Note: the PDK is modified. The flow below ran on IHP SG13G2 with a modified .lib file, in which the cells' delays, pin capacitances and power were randomly rescaled. The results are therefore not those of the original IHP SG13G2. The other PDK files (.lef, .gds, wire RC) are unchanged.

### config.mk
export PLATFORM = ihp-sg13g2
export DESIGN_NAME = gpio_bank_flat
export DESIGN_NICKNAME = d
export VERILOG_FILES = /design/src/rtl/gpio_bank_if.sv /design/src/rtl/gpio_bank.sv /design/src/flat_wrapper.sv
export SDC_FILE = /design/constraint.sdc
export NUM_CORES = 1
export LEC_CHECK = 0
export BUFFER_PORTS_ARGS = -buffer_cell sg13g2_buf_4
export CORE_MARGIN = 22
export CORE_UTILIZATION = 57
export CTS_BUF_LIST = sg13g2_buf_8
export DETAILED_ROUTE_END_ITERATION = 12
export LIB_FILES = /design/modified/sg13g2_stdcell_typ_1p20V_25C.lib
export MAX_ROUTING_LAYER = Metal4
export PLACE_DENSITY = 0.92
export SYNTH_ARGS = -nofsm -noshare
export SYNTH_HDL_FRONTEND = slang
export SYNTH_SLANG_ARGS = --single-unit
### constraint.sdc
create_clock -name i_clk -period 4.6 [get_ports i_clk]
set_clock_uncertainty 0.15 [all_clocks]
set_input_delay 0.46 -clock i_clk [delete_from_list [all_inputs] [get_ports i_clk]]
set_output_delay 0.46 -clock i_clk [all_outputs]
set_load 0.05 [all_outputs]
### src/rtl/gpio_bank_if.sv
// Read/write memory-bus bundle shared by the core, RAM and bus-attached peripherals.
// Reads are answered with registered data; non-selected slaves drive zero (OR-combined bus).
interface gpio_bank_if;
   logic [15:0] read_addr;
   logic [15:0] read_data;
   logic [15:0] write_addr;
   logic [15:0] write_data;
   logic        write_strobe;

   modport master (
      output read_addr, write_addr, write_data, write_strobe,
      input  read_data
   );

   modport slave (
      input  read_addr, write_addr, write_data, write_strobe,
      output read_data
   );
endinterface

### src/rtl/gpio_bank.sv
// Multi-channel GPIO peripheral: OUT/SET/CLR/TOG/DIR/IN/EDGE/EDGE_EN per channel,
// synchronised inputs with sticky change flags and a combined registered interrupt.
module gpio_bank #(
   parameter logic [15:0] BASE_ADDR = 16'hFF00,
   parameter int unsigned CHANNELS  = 1,
   parameter int unsigned WIDTH     = 8
) (
   input  logic                      i_clk,
   input  logic                      i_rst_n,
   gpio_bank_if.slave                bus,
   input  logic [CHANNELS*WIDTH-1:0] pins_in,
   output logic [CHANNELS*WIDTH-1:0] pins_out,
   output logic [CHANNELS*WIDTH-1:0] pins_oe,
   output logic                      irq
);

   logic [WIDTH-1:0] out_q       [CHANNELS];
   logic [WIDTH-1:0] out_d       [CHANNELS];
   logic [WIDTH-1:0] dir_q       [CHANNELS];
   logic [WIDTH-1:0] dir_d       [CHANNELS];
   logic [WIDTH-1:0] edge_flag_q [CHANNELS];
   logic [WIDTH-1:0] edge_flag_d [CHANNELS];
   logic [WIDTH-1:0] edge_en_q   [CHANNELS];
   logic [WIDTH-1:0] edge_en_d   [CHANNELS];
   logic [WIDTH-1:0] sync1_q     [CHANNELS];
   logic [WIDTH-1:0] sync1_d     [CHANNELS];
   logic [WIDTH-1:0] sync2_q     [CHANNELS];
   logic [WIDTH-1:0] sync2_d     [CHANNELS];
   logic [WIDTH-1:0] prev_q      [CHANNELS];
   logic [WIDTH-1:0] prev_d      [CHANNELS];
   logic [1:0]       warm_q, warm_d;
   logic [15:0]      read_data_q, read_data_d;
   logic             irq_q, irq_d;

   logic             wr_hit, rd_hit, detect_en;
   logic [2:0]       wr_ch, wr_off, rd_ch, rd_off;
   logic [WIDTH-1:0] wdata;

   // The window is 64 aligned addresses, so only the upper ten bits select it.
   assign wr_hit    = bus.write_strobe && (bus.write_addr[15:6] == BASE_ADDR[15:6]);
   assign rd_hit    = bus.read_addr[15:6] == BASE_ADDR[15:6];
   assign wr_ch     = bus.write_addr[5:3];
   assign wr_off    = bus.write_addr[2:0];
   assign rd_ch     = bus.read_addr[5:3];
   assign rd_off    = bus.read_addr[2:0];
   assign wdata     = bus.write_data[WIDTH-1:0];
   assign detect_en = warm_q == 2'd3;
   assign warm_d    = detect_en ? warm_q : warm_q + 2'd1;

   always_comb begin
      irq_d       = 1'b0;
      read_data_d = '0;
      for (int c = 0; c < CHANNELS; c++) begin
         out_d[c]       = out_q[c];
         dir_d[c]       = dir_q[c];
         edge_flag_d[c] = edge_flag_q[c];
         edge_en_d[c]   = edge_en_q[c];
         sync1_d[c]     = pins_in[c*WIDTH +: WIDTH];
         sync2_d[c]     = sync1_q[c];
         prev_d[c]      = sync2_q[c];

         if (wr_hit && (int'(wr_ch) == c)) begin
            unique case (wr_off)
               3'd0:    out_d[c]       = wdata;
               3'd1:    out_d[c]       = out_q[c] | wdata;
               3'd2:    out_d[c]       = out_q[c] & ~wdata;
               3'd3:    out_d[c]       = out_q[c] ^ wdata;
               3'd4:    dir_d[c]       = wdata;
               3'd6:    edge_flag_d[c] = edge_flag_q[c] & ~wdata;
               3'd7:    edge_en_d[c]   = wdata;
               default: ;
            endcase
         end

         // Applied after the W1C so a simultaneous change keeps the flag set.
         if (detect_en) begin
            edge_flag_d[c] = edge_flag_d[c] | (sync2_q[c] ^ prev_q[c]);
         end

         irq_d = irq_d | (|(edge_flag_q[c] & edge_en_q[c]));

         if (rd_hit && (int'(rd_ch) == c)) begin
            unique case (rd_off)
               3'd0, 3'd1, 3'd2, 3'd3: read_data_d[WIDTH-1:0] = out_q[c];
               3'd4:                   read_data_d[WIDTH-1:0] = dir_q[c];
               3'd5:                   read_data_d[WIDTH-1:0] = sync2_q[c];
               3'd6:                   read_data_d[WIDTH-1:0] = edge_flag_q[c];
               3'd7:                   read_data_d[WIDTH-1:0] = edge_en_q[c];
            endcase
         end
      end
   end

   always_ff @(posedge i_clk or negedge i_rst_n) begin
      if (!i_rst_n) begin
         for (int c = 0; c < CHANNELS; c++) begin
            out_q[c]       <= '0;
            dir_q[c]       <= '0;
            edge_flag_q[c] <= '0;
            edge_en_q[c]   <= '0;
            sync1_q[c]     <= '0;
            sync2_q[c]     <= '0;
            prev_q[c]      <= '0;
         end
         warm_q      <= '0;
         read_data_q <= '0;
         irq_q       <= 1'b0;
      end else begin
         out_q       <= out_d;
         dir_q       <= dir_d;
         edge_flag_q <= edge_flag_d;
         edge_en_q   <= edge_en_d;
         sync1_q     <= sync1_d;
         sync2_q     <= sync2_d;
         prev_q      <= prev_d;
         warm_q      <= warm_d;
         read_data_q <= read_data_d;
         irq_q       <= irq_d;
      end
   end

   for (genvar g = 0; g < CHANNELS; g++) begin : g_flat
      assign pins_out[g*WIDTH +: WIDTH] = out_q[g];
      assign pins_oe[g*WIDTH +: WIDTH]  = dir_q[g];
   end

   assign bus.read_data = read_data_q;
   assign irq           = irq_q;

endmodule

### src/flat_wrapper.sv
// flat-port wrapper written by rule: the top's interface ports become plain ports
module gpio_bank_flat 
#(
   parameter logic [15:0] BASE_ADDR = 16'hFF00,
   parameter int unsigned CHANNELS  = 1,
   parameter int unsigned WIDTH     = 8
)
  (i_clk, i_rst_n, pins_in, pins_out, pins_oe, irq, bus_read_addr, bus_write_addr, bus_write_data, bus_write_strobe, bus_read_data);
  gpio_bank_if bus_i ();
  input  logic i_clk;
  input  logic i_rst_n;
  input  logic [CHANNELS*WIDTH-1:0] pins_in;
  output logic [CHANNELS*WIDTH-1:0] pins_out;
  output logic [CHANNELS*WIDTH-1:0] pins_oe;
  output logic irq;
  input wire logic [$bits(bus_i.read_addr)-1:0] bus_read_addr;
  input wire logic [$bits(bus_i.write_addr)-1:0] bus_write_addr;
  input wire logic [$bits(bus_i.write_data)-1:0] bus_write_data;
  input wire logic [$bits(bus_i.write_strobe)-1:0] bus_write_strobe;
  output wire logic [$bits(bus_i.read_data)-1:0] bus_read_data;
  assign bus_i.read_addr = bus_read_addr;
  assign bus_i.write_addr = bus_write_addr;
  assign bus_i.write_data = bus_write_data;
  assign bus_i.write_strobe = bus_write_strobe;
  assign bus_read_data = bus_i.read_data;
  gpio_bank #(.BASE_ADDR(BASE_ADDR), .CHANNELS(CHANNELS), .WIDTH(WIDTH)) u_core (.i_clk(i_clk), .i_rst_n(i_rst_n), .bus(bus_i), .pins_in(pins_in), .pins_out(pins_out), .pins_oe(pins_oe), .irq(irq));
endmodule
### ihp-sg13g2_excerpts/config.mk
# From ihp-sg13g2/config.mk (excerpt)
# A value set with ?= is a default, which the design's own settings replace.
export DONT_USE_CELLS += \
sg13g2_lgcp_1 \
sg13g2_sighold \
sg13g2_slgcp_1 \
sg13g2_dfrbp_2
export CORE_MARGIN ?= 17.5
export PLACE_DENSITY ?= 0.65
export MIN_ROUTING_LAYER    ?= Metal2
export MAX_ROUTING_LAYER    ?= Metal5
### ihp-sg13g2_excerpts/tech.lef
# From ihp-sg13g2/lef/sg13g2_tech.lef (excerpt)
LAYER Metal2
  TYPE ROUTING ;
  DIRECTION VERTICAL ;
  PITCH 0.48 ;
  WIDTH 0.20 ;
END Metal2
LAYER Metal3
  TYPE ROUTING ;
  DIRECTION HORIZONTAL ;
  PITCH 0.42 ;
  WIDTH 0.20 ;
END Metal3
LAYER Metal4
  TYPE ROUTING ;
  DIRECTION VERTICAL ;
  PITCH 0.48 ;
  WIDTH 0.20 ;
END Metal4
LAYER Metal5
  TYPE ROUTING ;
  DIRECTION HORIZONTAL ;
  PITCH 0.42 ;
  WIDTH 0.20 ;
END Metal5
# From ihp-sg13g2/lef/sg13g2_stdcell.lef (excerpt)
SITE CoreSite
  CLASS CORE ;
  SIZE 0.48 BY 3.78 ;
END CoreSite
### ihp-sg13g2_excerpts/setRC.tcl
# From ihp-sg13g2/setRC.tcl (excerpt)
# Resistance in kohm and capacitance in pF, per um of wire. Final timing uses extracted values instead.
set_layer_rc -layer Metal2 -resistance 2.53519E-03 -capacitance 1.69121E-04
set_layer_rc -layer Metal3 -resistance 1.54329E-03 -capacitance 1.82832E-04
set_layer_rc -layer Metal4 -resistance 6.31424E-04 -capacitance 1.66454E-04
set_layer_rc -layer Metal5 -resistance 6.84051E-04 -capacitance 8.57431E-05
set_wire_rc -signal -resistance 2.07259E-03 -capacitance 1.73072E-04
set_wire_rc -clock -resistance 2.48603E-03 -capacitance 1.44812E-04
### ihp-sg13g2_excerpts/modified/cells.lib
/* Modified .lib (not the original IHP SG13G2 values) */
/* Excerpt of the modified library that the flow read. It holds, for a selection of cell families,
   the type with the most instances after synthesis of the first run. Some cells of the worst setup
   path after synthesis of the first run are included. Delay tables are given for some arcs of that
   path, cut to the rows and columns near its slews and loads. Where several tables fit an arc's
   edges, the slowest sets its delay; tables that set no delay on this path are left out. The other
   tables are samples, cut to their first index points. Everything else is left out. */
/* /design/modified/sg13g2_stdcell_typ_1p20V_25C.lib (modified) */
library (sg13g2_stdcell_typ_1p20V_25C) {
  delay_model : table_lookup;
  capacitive_load_unit (1,pf);
  leakage_power_unit : "1pW";
  time_unit : "1ns";
  voltage_unit : "1V";
  input_threshold_pct_fall : 50;
  input_threshold_pct_rise : 50;
  nom_voltage : 1.2;
  output_threshold_pct_fall : 50;
  output_threshold_pct_rise : 50;
  slew_lower_threshold_pct_fall : 20;
  slew_lower_threshold_pct_rise : 20;
  slew_upper_threshold_pct_fall : 80;
  slew_upper_threshold_pct_rise : 80;
  power_lut_template (POWER_7x7ds1) {
    variable_1 : input_transition_time;
    variable_2 : total_output_net_capacitance;
  }
  lu_table_template (TIMING_DELAY_7x7ds1) {
    variable_1 : input_net_transition;
    variable_2 : total_output_net_capacitance;
  }
  power_lut_template (passive_POWER_7x1ds1) {
    variable_1 : input_transition_time;
  }
  cell (sg13g2_a22oi_1) {
    area : 10.8486;
    cell_leakage_power : 119.424;
    pin (Y) {
      direction : "output";
      function : "!((A1*A2)+(B1*B2))";
      max_capacitance : 0.3;
      timing () {
        related_pin : "A1";
        timing_sense : negative_unate;
        timing_type : combinational;
        cell_rise (TIMING_DELAY_7x7ds1) {
          index_1 ("0.0186, 0.0966, 0.174");
          index_2 ("0.001, 0.0234, 0.039");
          values ( \
            "0.0546161, 0.187406, 0.278498", \
            "0.0828483, 0.221045, 0.312514", \
            "0.099637, 0.249045, 0.341333" \
          );
        }
      }
      internal_power () {
        related_pin : "B2";
        rise_power (POWER_7x7ds1) {
          index_1 ("0.0186, 0.0966");
          index_2 ("0.001, 0.0234");
          values ( \
            "0.00394376, 0.00431616", \
            "0.00354018, 0.00397155" \
          );
        }
      }
    }
    pin (A1) {
      direction : "input";
      capacitance : 0.00304154;
    }
    pin (A2) {
      direction : "input";
      capacitance : 0.00303378;
    }
    pin (B1) {
      direction : "input";
      capacitance : 0.00297711;
    }
    pin (B2) {
      direction : "input";
      capacitance : 0.00295508;
    }
  }
  cell (sg13g2_and2_1) {
    area : 9.072;
    cell_leakage_power : 83.9421;
    pin (X) {
      direction : "output";
      function : "(A*B)";
      max_capacitance : 0.3;
      timing () {
        related_pin : "A";
        timing_sense : positive_unate;
        timing_type : combinational;
        cell_rise (TIMING_DELAY_7x7ds1) {
          index_1 ("0.0186, 0.0966, 0.174");
          index_2 ("0.001, 0.0234, 0.039");
          values ( \
            "0.10475, 0.21343, 0.28248", \
            "0.15561, 0.265827, 0.334758", \
            "0.188985, 0.300508, 0.369796" \
          );
        }
      }
    }
    pin (A) {
      direction : "input";
      capacitance : 0.00239001;
    }
    pin (B) {
      direction : "input";
      capacitance : 0.00238395;
    }
  }
  cell (sg13g2_buf_1) {
    area : 7.2576;
    cell_leakage_power : 97.079;
    pin (X) {
      direction : "output";
      function : "A";
      max_capacitance : 0.3;
    }
    pin (A) {
      direction : "input";
      capacitance : 0.00248973;
    }
  }
  cell (sg13g2_buf_2) {
    area : 9.072;
    pin (X) {
      direction : "output";
      function : "A";
      max_capacitance : 0.6;
      timing () {
        related_pin : "A";
        timing_sense : positive_unate;
        timing_type : combinational;
        cell_fall (TIMING_DELAY_7x7ds1) {
          index_1 ("0.0186, 0.0966");
          index_2 ("0.001, 0.0468");
          values ( \
            "0.0531115, 0.106634", \
            "0.084676, 0.13933" \
          );
        }
      }
    }
    pin (A) {
      direction : "input";
      capacitance : 0.00288119;
    }
  }
  cell (sg13g2_buf_4) {
    area : 14.5152;
    pin (X) {
      direction : "output";
      function : "A";
      max_capacitance : 1.2;
      timing () {
        related_pin : "A";
        timing_sense : positive_unate;
        timing_type : combinational;
        cell_rise (TIMING_DELAY_7x7ds1) {
          index_1 ("0.0186, 0.0966");
          index_2 ("0.001, 0.0936, 0.156");
          values ( \
            "0.0616505, 0.127431, 0.16573", \
            "0.0979289, 0.164738, 0.202838" \
          );
        }
      }
    }
    pin (A) {
      direction : "input";
      capacitance : 0.00407237;
    }
  }
  cell (sg13g2_dfrbpq_1) {
    area : 48.9888;
    cell_leakage_power : 342.046;
    pin (Q) {
      direction : "output";
      function : "IQ";
      max_capacitance : 0.3;
      timing () {
        related_pin : "CLK";
        timing_sense : non_unate;
        timing_type : rising_edge;
        cell_rise (TIMING_DELAY_7x7ds1) {
          index_1 ("0.0186, 0.0966");
          index_2 ("0.001, 0.0234, 0.039");
          values ( \
            "0.190701, 0.270298, 0.323144", \
            "0.236537, 0.316836, 0.369823" \
          );
        }
      }
    }
    pin (CLK) {
      direction : "input";
      capacitance : 0.00246502;
      internal_power () {
        rise_power (passive_POWER_7x1ds1) {
          index_1 ("0.0186, 0.0966, 0.174");
          values ( \
            "0.00950025, 0.00916803, 0.00919073" \
          );
        }
      }
    }
    pin (D) {
      direction : "input";
      capacitance : 0.00126346;
    }
    pin (RESET_B) {
      direction : "input";
      capacitance : 0.00452713;
    }
    ff (IQ,IQN) {
      clear : "RESET_B'";
      clocked_on : "CLK";
      next_state : "D";
    }
  }
  cell (sg13g2_inv_1) {
    area : 5.4432;
    cell_leakage_power : 44.1022;
    pin (Y) {
      direction : "output";
      function : "!(A)";
      max_capacitance : 0.3;
      timing () {
        related_pin : "A";
        timing_sense : negative_unate;
        timing_type : combinational;
        cell_rise (TIMING_DELAY_7x7ds1) {
          index_1 ("0.0186, 0.0966");
          index_2 ("0.001, 0.0234");
          values ( \
            "0.0302301, 0.124798", \
            "0.0585551, 0.187247" \
          );
        }
      }
    }
    pin (A) {
      direction : "input";
      capacitance : 0.00326889;
    }
  }
  cell (sg13g2_mux2_1) {
    area : 18.144;
    cell_leakage_power : 115.779;
    pin (X) {
      direction : "output";
      function : "(!S*A0)+(S*A1)";
      max_capacitance : 0.3;
      timing () {
        related_pin : "S";
        timing_sense : negative_unate;
        timing_type : combinational;
        when : "(A0 * !A1)";
        cell_fall (TIMING_DELAY_7x7ds1) {
          index_1 ("0.0186, 0.0966, 0.174");
          index_2 ("0.001, 0.0234, 0.039");
          values ( \
            "0.153854, 0.227199, 0.2673", \
            "0.190911, 0.264177, 0.304413", \
            "0.214525, 0.28766, 0.328062" \
          );
        }
      }
      internal_power () {
        related_pin : "S";
        rise_power (POWER_7x7ds1) {
          index_1 ("0.0186, 0.0966, 0.174");
          index_2 ("0.001, 0.0234");
          values ( \
            "0.0136152, 0.0141861", \
            "0.0134781, 0.0140201", \
            "0.0134313, 0.0138671" \
          );
        }
      }
    }
    pin (A0) {
      direction : "input";
      capacitance : 0.0035313;
    }
    pin (A1) {
      direction : "input";
      capacitance : 0.00366345;
    }
    pin (S) {
      direction : "input";
      capacitance : 0.00641389;
    }
  }
  cell (sg13g2_nand2_1) {
    area : 7.2576;
    cell_leakage_power : 39.8103;
    pin (Y) {
      direction : "output";
      function : "!(A*B)";
      max_capacitance : 0.3;
    }
    pin (A) {
      direction : "input";
      capacitance : 0.00343426;
    }
    pin (B) {
      direction : "input";
      capacitance : 0.00354396;
    }
  }
  cell (sg13g2_nand4_1) {
    area : 10.8864;
    pin (Y) {
      direction : "output";
      function : "!(A*B*C*D)";
      max_capacitance : 0.3;
      timing () {
        related_pin : "D";
        timing_sense : negative_unate;
        timing_type : combinational;
        cell_fall (TIMING_DELAY_7x7ds1) {
          index_1 ("0.0186, 0.0966");
          index_2 ("0.001, 0.0234");
          values ( \
            "0.116139, 0.365246", \
            "0.152312, 0.405979" \
          );
        }
      }
    }
    pin (A) {
      direction : "input";
      capacitance : 0.00341653;
    }
    pin (B) {
      direction : "input";
      capacitance : 0.0035823;
    }
    pin (C) {
      direction : "input";
      capacitance : 0.00360459;
    }
    pin (D) {
      direction : "input";
      capacitance : 0.00356921;
    }
  }
  cell (sg13g2_nor2_2) {
    area : 10.8864;
    pin (Y) {
      direction : "output";
      function : "!(A+B)";
      max_capacitance : 0.3;
      timing () {
        related_pin : "B";
        timing_sense : negative_unate;
        timing_type : combinational;
        cell_rise (TIMING_DELAY_7x7ds1) {
          index_1 ("0.0186, 0.0966");
          index_2 ("0.001, 0.0234");
          values ( \
            "0.0419322, 0.134078", \
            "0.0696396, 0.179877" \
          );
        }
      }
    }
    pin (A) {
      direction : "input";
      capacitance : 0.00557119;
    }
    pin (B) {
      direction : "input";
      capacitance : 0.00538015;
    }
  }
  cell (sg13g2_nor3_1) {
    area : 9.072;
    cell_leakage_power : 64.6572;
    pin (Y) {
      direction : "output";
      function : "!(A+B+C)";
      max_capacitance : 0.3;
    }
    pin (A) {
      direction : "input";
      capacitance : 0.00289054;
    }
    pin (B) {
      direction : "input";
      capacitance : 0.00290137;
    }
    pin (C) {
      direction : "input";
      capacitance : 0.00278281;
    }
  }
  cell (sg13g2_o21ai_1) {
    area : 9.072;
    cell_leakage_power : 122.841;
    pin (Y) {
      direction : "output";
      function : "!((A1+A2)*B1)";
      max_capacitance : 0.3;
      timing () {
        related_pin : "A1";
        timing_sense : negative_unate;
        timing_type : combinational;
        cell_rise (TIMING_DELAY_7x7ds1) {
          index_1 ("0.0186, 0.0966");
          index_2 ("0.001, 0.0234");
          values ( \
            "0.0735256, 0.24599", \
            "0.104883, 0.281635" \
          );
        }
      }
    }
    pin (A1) {
      direction : "input";
      capacitance : 0.00337155;
    }
    pin (A2) {
      direction : "input";
      capacitance : 0.0033406;
    }
    pin (B1) {
      direction : "input";
      capacitance : 0.00320963;
    }
  }
  cell (sg13g2_or2_1) {
    area : 9.072;
    cell_leakage_power : 68.937;
    pin (X) {
      direction : "output";
      function : "(A+B)";
      max_capacitance : 0.3;
    }
    pin (A) {
      direction : "input";
      capacitance : 0.00283906;
    }
    pin (B) {
      direction : "input";
      capacitance : 0.00264169;
    }
  }
  cell (sg13g2_or4_1) {
    area : 14.5152;
    pin (X) {
      direction : "output";
      function : "(A+B+C+D)";
      max_capacitance : 0.3;
      timing () {
        related_pin : "C";
        timing_sense : positive_unate;
        timing_type : combinational;
        cell_fall (TIMING_DELAY_7x7ds1) {
          index_1 ("0.0186, 0.0966, 0.174");
          index_2 ("0.001, 0.0234, 0.039");
          values ( \
            "0.181199, 0.275636, 0.321192", \
            "0.209133, 0.304266, 0.349637", \
            "0.232422, 0.328486, 0.373913" \
          );
        }
      }
      timing () {
        related_pin : "D";
        timing_sense : positive_unate;
        timing_type : combinational;
        cell_fall (TIMING_DELAY_7x7ds1) {
          index_1 ("0.0186, 0.0966");
          index_2 ("0.001, 0.0234, 0.039");
          values ( \
            "0.153382, 0.247909, 0.293575", \
            "0.181568, 0.276481, 0.321733" \
          );
        }
      }
    }
    pin (A) {
      direction : "input";
      capacitance : 0.00297603;
    }
    pin (B) {
      direction : "input";
      capacitance : 0.00287172;
    }
    pin (C) {
      direction : "input";
      capacitance : 0.00283405;
    }
    pin (D) {
      direction : "input";
      capacitance : 0.00273963;
    }
  }
  cell (sg13g2_tielo) {
    area : 7.2576;
    cell_leakage_power : 45.6999;
    pin (L_LO) {
      direction : "output";
      function : "0";
    }
  }
  cell (sg13g2_xor2_1) {
    area : 14.5152;
    cell_leakage_power : 86.864;
    pin (X) {
      direction : "output";
      function : "(A^B)";
      max_capacitance : 0.3;
      timing () {
        related_pin : "A";
        timing_sense : non_unate;
        timing_type : combinational;
        cell_rise (TIMING_DELAY_7x7ds1) {
          index_1 ("0.0186, 0.0966");
          index_2 ("0.001, 0.0234");
          values ( \
            "0.0505045, 0.163974", \
            "0.0751121, 0.19244" \
          );
        }
      }
    }
    pin (A) {
      direction : "input";
      capacitance : 0.00591763;
    }
    pin (B) {
      direction : "input";
      capacitance : 0.00528968;
    }
  }
}
(results with the modified .lib)
# Cells and area after synthesis of the first run, for the excerpt's cell types
[synth_cells_by_type] cell_type="dfrbpq_1" count=67 area_um2=3282.2
[synth_cells_by_type] cell_type="mux2_1" count=24 area_um2=435.5
[synth_cells_by_type] cell_type="inv_1" count=22 area_um2=119.8
[synth_cells_by_type] cell_type="a22oi_1" count=20 area_um2=217.0
[synth_cells_by_type] cell_type="nand2_1" count=18 area_um2=130.6
[synth_cells_by_type] cell_type="or2_1" count=17 area_um2=154.2
[synth_cells_by_type] cell_type="o21ai_1" count=16 area_um2=145.2
[synth_cells_by_type] cell_type="buf_1" count=16 area_um2=116.1
[synth_cells_by_type] cell_type="nor3_1" count=9 area_um2=81.6
[synth_cells_by_type] cell_type="xor2_1" count=8 area_um2=116.1
[synth_cells_by_type] cell_type="nand4_1" count=4 area_um2=43.5
[synth_cells_by_type] cell_type="or4_1" count=3 area_um2=43.5
[synth_cells_by_type] cell_type="and2_1" count=2 area_um2=18.1
[synth_cells_by_type] cell_type="buf_2" count=2 area_um2=18.1
[synth_cells_by_type] cell_type="buf_4" count=1 area_um2=14.5
[synth_cells_by_type] cell_type="nor2_2" count=1 area_um2=10.9
[synth_cells_by_type] cell_type="tielo" count=1 area_um2=7.3
[synth_cells_by_type] cell_type="other types (10)" count=38 area_um2=404.6
[synth_cells_by_type] cell_type="all cells" count=269 area_um2=5359.0

# Worst setup path after synthesis of the first run, arc by arc
# OpenSTA, ideal clock, no wires.
[synth_path_start] kind="in2reg" port_arrival_ns=0.4600
[synth_path_arcs] cell_type="nand4_1" arc="D -> Y" edge_in_out="rise -> fall" in_slew_ns=0.0000 fanout=1 load_cap_pF=0.0026 cell_delay_ns=0.1254
[synth_path_arcs] cell_type="or4_1" arc="D -> X" edge_in_out="fall -> fall" in_slew_ns=0.0939 fanout=4 load_cap_pF=0.0141 cell_delay_ns=0.2359
[synth_path_arcs] cell_type="or4_1" arc="C -> X" edge_in_out="fall -> fall" in_slew_ns=0.0843 fanout=1 load_cap_pF=0.0028 cell_delay_ns=0.2125
[synth_path_arcs] cell_type="buf_2" arc="A -> X" edge_in_out="fall -> fall" in_slew_ns=0.0464 fanout=9 load_cap_pF=0.0269 cell_delay_ns=0.0949
[synth_path_arcs] cell_type="nor2_2" arc="B -> Y" edge_in_out="fall -> rise" in_slew_ns=0.0468 fanout=1 load_cap_pF=0.0042 cell_delay_ns=0.0662
[synth_path_arcs] cell_type="buf_4" arc="A -> X" edge_in_out="rise -> rise" in_slew_ns=0.0552 fanout=8 load_cap_pF=0.0518 cell_delay_ns=0.1150
[synth_path_arcs] cell_type="mux2_1" arc="S -> X" edge_in_out="rise -> fall" in_slew_ns=0.0593 fanout=1 load_cap_pF=0.0013 cell_delay_ns=0.1741
[synth_capture] t_arrival_ns=1.4841 t_required_ns=4.3001 setup_slack_ns=2.8160

(results with the modified .lib)
==> key figures, run 1 <==
CTS
  – CTS Buf Count: 17
  – Clock-pin slew on the worst setup and hold paths: 0.02 ns
  – Hold_buf cts: 0
  – Clock Latency Late Sink: 0.20 ns
  – CTS tree: built
  – Post_cts resized: 0
  – CTS max path bufs: 2
  – Post-CTS setup buffers: 0
  – Clock Tree Root: buf_8
  – Clock sinks: 67
  – H-tree levels: 4

Synthesis
  – Unique masters post-synth: 27
  – Netlist Area Pre-Place: 5360 µm²
  – Count leader, synth: dfrbpq_1
  – Flops & latches, synth: 67
  – YS warnings: 1
  – Largest cells by area after synthesis: dfrbpq_1 61%, mux2_1 8.1%, a22oi_1 4.0%, or2_1 2.9%, a21oi_1 2.7%
  – Synth top cells by count: 67 x dfrbpq_1, 24 x mux2_1, 22 x inv_1, 20 x a22oi_1, 18 x nand2_1
  – Prevailing post-synth register cell: dfrbpq_1
  – Post-synthesis sequential area ratio: 61.2%
  – Mean Syn Cell Area: 19.9 µm²
  – Post-synth top area share: 61.2%
  – Post-Syn Instances: 269
  – Synth area leader: dfrbpq_1

Drt
  – DR WL/cell: 30.3 µm
  – Metal4 WL: 652 µm
  – DR vias: 2370
  – Starting DRT DRC Count: 185
  – Metal3 routed wirelength: 4460 µm
  – Drt drc: 0
  – Aggregate routed wire length: 11400 µm
  – Routed Antenna Nets: 0
  – WL Metal2: 6330 µm
  – Vias per cell: 6.27
  – DRT Pass-1 Iters: 4

Timing
  – Min Tclk post-route: 2.33 ns
  – Rel. slew slack: 63.3%
  – Pins over their fanout limit: 1
  – RSZ-0062 raised after global routing: no
  – Setup TNS: 0 ns
  – Worst Tran Pin Value: 0.920 ns
  – Pins over their slew limit: 0
  – Hold Vio Cnt, Final: 0
  – Final Setup Violations: 0
  – Fmax: 0.428 GHz
  – Final period util: 50.8%

GRT
  – Largest net degree at the start of global routing: 17
  – Grt total ovfl: 0
  – Initial antenna violation count: 0
  – First-pass GRT wire length: 17400 µm
  – Vias in the first global route: 2320
  – GRT Overall Usage: 11.4%

Critical path
  – Worst Setup SP: bus_write_strobe
  – Nature of the critical path endpoint: flip-flop
  – Crit-path max FO: 8
  – R2r setup slk: 3.49 ns
  – Classification of the worst setup path: in -> reg
  – CP required: 4.49 ns
  – Startpoint types: input pin
  – R2R depth: 3
  – RR Endpoint: u_core.edge_flag_q[5]
  – RR Startpoint: u_core.warm_q[1]
  – CP arrival: 2.22 ns

Power and ir drop
  – Leak: 0.149 µW
  – Post-route total power: 1210 µW
  – Power density of the placed cells: 174 nW/µm²
  – Maximum VDD drop: 0.00162 V

Outcome
  – Violated checks: fanout limit
  – Status: finished, violations left

Place
  – Placed cell count: 348
  – HPWL after DPL: 8960 µm
  – RD Place Congestion: 0.684
  – PortBufs: 75

Floorplan
  – Initial Util: 58.8%
  – Die Ht: 141 µm
  – Chip Width: 141 µm
  – Core area: 9120 µm²
  – Boundary pin count: 92
  – Die area: 19900 µm²
  – Well Taps: 0
  – FP Rows: 25

Final layout
  – NumNets Final: 426
  – Fillers: 367
  – Fin cells: 378
  – # diodes: 0
  – P&R area growth vs syn: 29.5%
  – Share of cells above drive strength 1: 24.9%

Flow run
  – Max-cap viol count: 0

Worst hold path
  – Worst Hold Launch: u_core.sync1_q[3]
  – Hold path endpoint: u_core.prev_d[3]
  – Min-delay worst type: reg -> reg
  – Hold path cells: 0
[power by group]
| part | switching, µW | internal, µW |
|---|---|---|
| registers | 3.21 | 671 |
| logic | 35.5 | 36.6 |
| clock network | 165 | 298 |
| total | 204 | 1000 |
[cells by family (layout without fill, tap and decap cells)]
logic type	Yosys count	count (layout)	synth area share [%]
buffers and inverters	41	143	5.01
multiplexers	24	24	8.13
flip-flops	67	67	61.2
other	1	8	0.135
AND/OR/NAND/NOR	68	68	11.7
AO/OA/AOI/OAI	60	60	11.6
XOR/XNOR	8	8	2.17
[sequential cells by signal (all words and copies together), names as in the netlist]
register              count
u_core.bus.read_data      8
u_core.prev_d             8
u_core.pins_oe            8
u_core.warm_q             2
u_core.sync1_q            8
u_core.pins_out           8
u_core.prev_q             8
u_core.edge_en_q          8
u_core.irq                1
u_core.edge_flag_q        8
[cell usage in the layout, fill, tap and decap left out]
cell      netlist  layout
nand3b_1        1       1
buf_8           0      17
and2_1          2       2
mux2_1         24      24
o21ai_1        16      16
or4_1           3       3
nor2_2          1       1
xor2_1          8       8
nor4_2          1       1
buf_1          16      16
and3_1          1       1
nand3_1         2       2
or2_1          17      17
inv_1          22      35
a221oi_1        8       8
a21oi_1        16      16
nand4_1         4       4
buf_4           1      75
a22oi_1        20      20
tielo           1       8
nor3_1          9       9
nor4_1          2       2
nand2_1        18      18
nand2b_1        2       2
dfrbpq_1       67      67
nor2b_1         1       1
nor2_1          4       4
[area by class of cell]
| class | count | area, µm² | share of cell area [%] |
|---|---|---|---|
| multi-input cells | 160 | 1800 | 26.0 |
| inverters | 22 | 120 | 1.73 |
| clock buffers | 17 | 401 | 5.78 |
| tie cells | 8 | 58.1 | 0.837 |
| clock inverters | 13 | 70.8 | 1.02 |
| flip-flops and latches | 67 | 3280 | 47.3 |
| repair buffers | 91 | 1200 | 17.4 |
[metal layers]
metal	part of all wire, %	track usage [%]
Metal2	55	22.9
Metal3	39	11.4
Metal4	5.7	0.0950
Metal5	0	-
[stage by stage]
| stage | hold slack (ns) | utilization, % | setup slack [ns] | area, µm² |
|---|---|---|---|---|
| global route | 0.0813 | 76.1 | 2.08 | 6940 |
| CTS | 0.0825 | 76.1 | 2.25 | 6940 |
| finish | 0.0823 | 76.1 | 2.27 | 6940 |
| global placement | 0.0753 | 70.9 | 2.14 | 6470 |
| floorplan | 0.0746 | - | 2.82 | 5410 |
| detailed placement | 0.0754 | 70.9 | 2.02 | 6470 |
[worst max-delay path, cell delays in order]
cell	delay, ns
buf_4	0.06
nand4_1	0.15
or4_1	0.26
nor2_1	0.17
nand3_1	0.82
mux2_1	0.32
[worst max-delay path by stage]
stage / slack, ns / endpoint / depth (start not counted)
detailed placement: 2.02 / u_core.pins_oe[2] / 6
floorplan: 2.82 / u_core.edge_en_q[5] / 7
finish: 2.27 / u_core.pins_oe[2] / 6
global placement: 2.14 / u_core.pins_oe[7] / 6
CTS: 2.25 / u_core.pins_oe[2] / 6
global route: 2.08 / u_core.pins_oe[2] / 6
(Power assumes the default switching activity.)
==> run 2: changes to the inputs <==
--- a/config.mk
+++ b/config.mk
@@ -7,12 +7,12 @@
 export LEC_CHECK = 0
 export BUFFER_PORTS_ARGS = -buffer_cell sg13g2_buf_4
 export CORE_MARGIN = 22
-export CORE_UTILIZATION = 57
+export CORE_UTILIZATION = 48
 export CTS_BUF_LIST = sg13g2_buf_8
 export DETAILED_ROUTE_END_ITERATION = 12
 export LIB_FILES = /design/modified/sg13g2_stdcell_typ_1p20V_25C.lib
 export MAX_ROUTING_LAYER = Metal4
-export PLACE_DENSITY = 0.92
+export PLACE_DENSITY = 0.83
 export SYNTH_ARGS = -nofsm -noshare
 export SYNTH_HDL_FRONTEND = slang
 export SYNTH_SLANG_ARGS = --single-unit
==> constraint.sdc (replaced) <==
create_clock -name i_clk -period 1.9 [get_ports i_clk]
set_clock_uncertainty 0.15 [all_clocks]
set_input_delay 0.19 -clock i_clk [delete_from_list [all_inputs] [get_ports i_clk]]
set_output_delay 0.19 -clock i_clk [all_outputs]
set_load 0.05 [all_outputs]
(results with the modified .lib)
==> run 2 against run 1 <==
Compared with the run above: the flow still finishes with violations (fanout limit); sequential power is 140% higher; combinational power grew to 2.6 times the previous value; total power is 140% higher; sequential share of layout area is 1.3 points lower; worst setup slack worse by 1.9 ns; cell count is 4.5% higher; wire length is 2.9% lower; worst hold slack worse by 0.035 ns; largest cell class unchanged.
==> key figures, run 2 (synthesized netlist as in run 1, its figures left out) <==
Place
  – RD Place Congestion: 0.720
  – HPWL after DPL: 8810 µm
  – PortBufs: 75

Outcome
  – Violated checks: fanout limit
  – Status: finished, violations left

Critical path
  – Nature of the critical path endpoint: flip-flop
  – CP arrival: 1.41 ns
  – CP required: 1.76 ns
  – Slowest stage delay, CP: 0.43 ns
  – Classification of the worst setup path: in -> reg
  – Crit-path max FO: 8
  – Crit path buf inv count: 1
  – WP depth: 6
  – R2R depth: 3
  – Top Family by Delay on Critical Path: simple AND/OR/NAND/NOR gates
  – R2r setup slk: 0.76 ns
  – Startpoint types: input pin
  – Worst-path cell chain: buf_4 -> nand4_1 -> or4_1 -> nor2_1 -> and3_1 -> a221oi_1
  – Critical-path top delay cell: and3_1

Drt
  – DR WL/cell: 28.2 µm
  – DRT Pass-1 Iters: 4
  – DR vias: 2326
  – Drt drc: 0
  – Metal4 WL: 237 µm
  – Starting DRT DRC Count: 126
  – Vias per cell: 5.89
  – WL Metal2: 5860 µm
  – Routed Antenna Nets: 0
  – Metal3 routed wirelength: 5030 µm
  – Aggregate routed wire length: 11100 µm

Worst hold path
  – Min-delay worst type: in -> reg
  – Hold path cells: 3

Power and ir drop
  – Switch Pwr: 488 µW
  – Clock power frac: 37.9%
  – Combinational share of power: 6.4%
  – Maximum VDD drop: 0.00405 V
  – Power density of the placed cells: 411 nW/µm²
  – Leak: 0.218 µW
  – Internal Power: 2440 µW
  – Sequential share of power: 55.7%
  – Switching power share of the total: 16.6%

GRT
  – Grt total ovfl: 0
  – First-pass GRT wire length: 17400 µm
  – Largest net degree at the start of global routing: 17
  – Initial antenna violation count: 0
  – GRT Overall Usage: 9.87%
  – Vias in the first global route: 2543

CTS
  – Post_cts resized: 0
  – CTS max path bufs: 2
  – Clock-pin slew on the worst setup and hold paths: 0.02 ns
  – H-tree levels: 4
  – Hold_buf cts: 8
  – Post-CTS setup buffers: 0
  – CTS tree: built
  – Clock Latency Late Sink: 0.20 ns
  – Clock Tree Root: buf_8
  – CTS Buf Count: 17
  – Clock sinks: 67

Timing
  – Pins over their fanout limit: 1
  – Final period util: 81.5%
  – Worst Tran Pin Value: 0.440 ns
  – Hold Vio Cnt, Final: 0
  – RSZ-0062 raised after global routing: no
  – Setup TNS: 0 ns
  – Rel. slew slack: 82.5%
  – Fmax: 0.646 GHz
  – Pins over their slew limit: 0
  – Final Setup Violations: 0
  – Min Tclk post-route: 1.55 ns

Flow run
  – Max-cap viol count: 0

Floorplan
  – Boundary pin count: 92
  – Chip Width: 150 µm
  – Well Taps: 0
  – Initial Util: 50.0%
  – Die area: 22400 µm²
  – FP Rows: 27
  – Core area: 10700 µm²
  – Die Ht: 150 µm

Final layout
  – Most common cell after layout, fill and taps aside: buf_4
  – Share of cells above drive strength 1: 24.3%
  – NumNets Final: 443
  – Fillers: 512
  – P&R area growth vs syn: 33.2%
  – # diodes: 0
  – Commonest non-fill, non-tap cells in the layout: 75 x buf_4, 67 x dfrbpq_1, 35 x inv_1, 24 x mux2_1, 23 x buf_1
  – Util after Layout: 66.5%
[run 2: layout make-up]
cell class	count	area, µm²	share of cell area (%)
multi-input combinational	160	1800	25.2
inverter	22	120	1.68
sequential	67	3280	46.0
clock inverter	13	70.8	0.991
timing repair buffer	108	1400	19.7
tie	8	58.1	0.813
clock buffer	17	401	5.62
[run 2: routing by layer]
metal / track usage [%] / up-vias / part of all wire, %
Metal1: - / 1231 / -
Metal2: 18.1 / 1045 / 53
Metal3: 11.1 / 50 / 45
Metal4: 0.0631 / 0 / 2.1
Metal5: - / - / 0
[run 2: worst paths after layout]
kind                                    from                 endpoint
setup / recovery            bus_write_strobe       u_core.pins_out[1]
min in group asynchronous            i_rst_n        u_core.sync1_q[1]
hold reg to reg            u_core.sync1_q[7]         u_core.prev_d[7]
max in group asynchronous            i_rst_n  u_core.bus.read_data[5]
hold / removal             bus_write_data[4]       u_core.pins_out[4]
setup reg to reg            u_core.warm_q[1]    u_core.edge_flag_q[2]
[run 2: tightest hold or removal path, stage by stage]
cell	delay (ns)
buf_4	0.06
a21oi_1	0.06
a221oi_1	0.04
[run 2: through the flow]
| step | total power [µW] | cells | hold slack [ns] | area, µm² | worst slack (ns) |
|---|---|---|---|---|---|
| final | 2930 | 395 | 0.0470 | 7140 | 0.352 |
| after global routing | 3020 | 395 | 0.0370 | 7140 | 0.293 |
| after CTS | 2950 | 395 | 0.0398 | 7140 | 0.351 |
| after detailed placement | 1820 | 357 | 0.0754 | 6540 | 0.143 |
| after global placement | 1810 | 357 | 0.0763 | 6540 | 0.193 |
| after floorplan | 1720 | 276 | 0.0746 | 5410 | 0.386 |
[run 2: power by group through the flow]
stage,logic (µW),registers (µW),clock network (µW)
global route,203,1630,1180
detailed placement,176,1640,0
global placement,170,1640,0
floorplan,76.3,1640,0
finish,188,1630,1110
CTS,188,1630,1130
==> run 3: changes to the inputs <==
==> constraint.sdc (replaced) <==
create_clock -name i_clk -period 1.4 [get_ports i_clk]
set_clock_uncertainty 0.15 [all_clocks]
set_input_delay 0.14 -clock i_clk [delete_from_list [all_inputs] [get_ports i_clk]]
set_output_delay 0.14 -clock i_clk [all_outputs]
set_load 0.05 [all_outputs]
(results with the modified .lib)
==> run 3 against run 2 <==
Compared with the run above: the flow still finishes with violations (fanout limit); wire length is 1.0% lower; via count up 1.7%; non-clock buffer count rose by 15; worst hold slack got worse by 0.035 ns; critical endpoint is now u_core.edge_flag_q[7].
==> key figures, run 3 (synthesized netlist as in run 1, its figures left out) <==
Outcome
  – Status: finished, violations left
  – Violated checks: fanout limit

Timing
  – Final Setup Violations: 0
  – Fmax: 0.755 GHz
  – Rel. slew slack: 89.0%
  – Pins over their fanout limit: 1
  – RSZ-0062 raised after global routing: no
  – Min Tclk post-route: 1.32 ns
  – Final period util: 94.6%
  – Pins over their slew limit: 0
  – Setup TNS: 0 ns
  – Hold Vio Cnt, Final: 0
  – Worst Tran Pin Value: 0.275 ns

Final layout
  – P&R area growth vs syn: 37.4%
  – NumNets Final: 458
  – # diodes: 0
  – Most common cell after layout, fill and taps aside: buf_4
  – Finished Cell Area: 7360 µm²
  – Commonest non-fill, non-tap cells in the layout: 77 x buf_4, 67 x dfrbpq_1, 35 x inv_1, 29 x buf_1, 24 x mux2_1
  – Share of cells above drive strength 1: 25.1%
  – Util after Layout: 68.6%

Drt
  – Aggregate routed wire length: 11000 µm
  – DR vias: 2366
  – Starting DRT DRC Count: 191
  – Metal4 WL: 212 µm
  – Metal3 routed wirelength: 4890 µm
  – DRT Pass-1 Iters: 4
  – WL Metal2: 5910 µm
  – Drt drc: 0
  – DR WL/cell: 26.9 µm
  – Vias per cell: 5.77
  – Routed Antenna Nets: 0

Critical path
  – R2r setup slk: 0.30 ns
  – Worst-path cell chain: buf_4 -> and2_1 -> nand4_1 -> buf_1 -> or4_1 -> buf_4 -> nor3_1 -> o21ai_1
  – RR Startpoint: u_core.warm_q[1]
  – Crit path buf inv count: 3
  – Classification of the worst setup path: in -> reg
  – Startpoint types: input pin
  – Crit-path most repeated cell: buf_4
  – Critical-path top delay cell: or4_1
  – Top Family by Delay on Critical Path: simple AND/OR/NAND/NOR gates
  – CP required: 1.29 ns
  – Worst Setup SP: bus_write_addr[10]
  – CP arrival: 1.21 ns
  – Slowest stage delay, CP: 0.22 ns
  – Nature of the critical path endpoint: flip-flop
  – Crit-path max FO: 7

Power and ir drop
  – Post-route total power: 3990 µW
  – Leak: 0.214 µW
  – Maximum VDD drop: 0.00524 V
  – Power density of the placed cells: 542 nW/µm²

Floorplan
  – Core area: 10700 µm²
  – Chip Width: 150 µm
  – Boundary pin count: 92
  – Well Taps: 0
  – Die Ht: 150 µm
  – Initial Util: 50.0%
  – FP Rows: 27
  – Die area: 22400 µm²

Worst hold path
  – Min-delay worst type: in -> reg
  – Worst Hold Launch: bus_write_data[6]

Place
  – DP Area: 6650 µm²
  – PortBufs: 75
  – HPWL after DPL: 8780 µm
  – RD Place Congestion: 0.712

GRT
  – Initial antenna violation count: 0
  – Vias in the first global route: 2528
  – GR Layer Usage Metal2: 18.2%
  – Global route hottest layer: Metal2
  – GRT Overall Usage: 9.82%
  – First-pass GRT wire length: 17200 µm
  – Metal3 global-route usage: 10.9%
  – Grt total ovfl: 0
  – Largest net degree at the start of global routing: 17
  – Metal4 global-route usage: 0%

CTS
  – Clock-pin slew on the worst setup and hold paths: 0.02 ns
  – CTS tree: built
  – CTS Buf Count: 17
  – CTS max path bufs: 2
  – Clock Latency Late Sink: 0.20 ns
  – Clock sinks: 67
  – Clock Tree Root: buf_8
  – H-tree levels: 4

Flow run
  – Max-cap viol count: 0
run 3: cell count changes in the layout (fill, tap and decap cells not counted):
cell and change:
dlygate4sd3_1 +3, buf_4 +2, buf_16 +1, buf_8 +2, nor2_1 -1, buf_1 +6
buf_2 +1, nor2_2 +1
run 3: path summary, 6_finish.rpt:
| path | to | cells after the start |
|---|---|---|
| worst min register to register | u_core.prev_d[5] | 0 |
| worst max register to register | u_core.edge_flag_q[5] | 3 |
| worst max-delay path | u_core.edge_flag_q[7] | 8 |
| min in group asynchronous | u_core.sync1_q[1] | 2 |
| worst min-delay path | u_core.pins_out[6] | 3 |
| max in group asynchronous | u_core.bus.read_data[3] | 4 |
run 3: timing repair:
action	in CTS	in global routing
setup endpoints to repair	7	20
resized for setup	0	5
hold endpoints to repair	12	1
setup buffers	1	2
hold buffers	10	1
pin swaps	1	2
run 3: per-layer routing:
| metal | up-vias | share of wire [%] |
|---|---|---|
| Metal5 | - | 0 |
| Metal4 | 0 | 1.9 |
| Metal3 | 41 | 44 |
| Metal2 | 1069 | 54 |
| Metal1 | 1256 | - |
run 3: worst min-delay path, delay by kind of cell:
kind	cells	cell delay [ns]
AOI/OAI and AO/OA	2	0.11
buffers and inverters	1	0.06
run 3: final cells by class:
cell class,instances,area (µm²)
Sequential cell,67,3280
Inverter,22,120
Fill cell,476,3360
Clock inverter,13,70.8
Clock buffer,17,401
Multi-Input combinational cell,160,1810
Timing Repair Buffer,123,1630
Tie cell,8,58.1
run 3: power by group:
| part | switching [µW] | internal, µW | total (µW) |
|---|---|---|---|
| clock network | 533 | 978 | 1510 |
| logic | 119 | 146 | 266 |
| registers | 10.5 | 2200 | 2210 |
run 3: stage by stage:
step	setup slack (ns)	hold WS, ns	std cells
after CTS	0.00855	0.00263	407
after global routing	0.0142	0.00541	410
after floorplan	-0.0548	0.0293	276
final	0.0757	0.0120	410
after detailed placement	-0.241	0.0754	366
after global placement	-0.109	0.0762	366
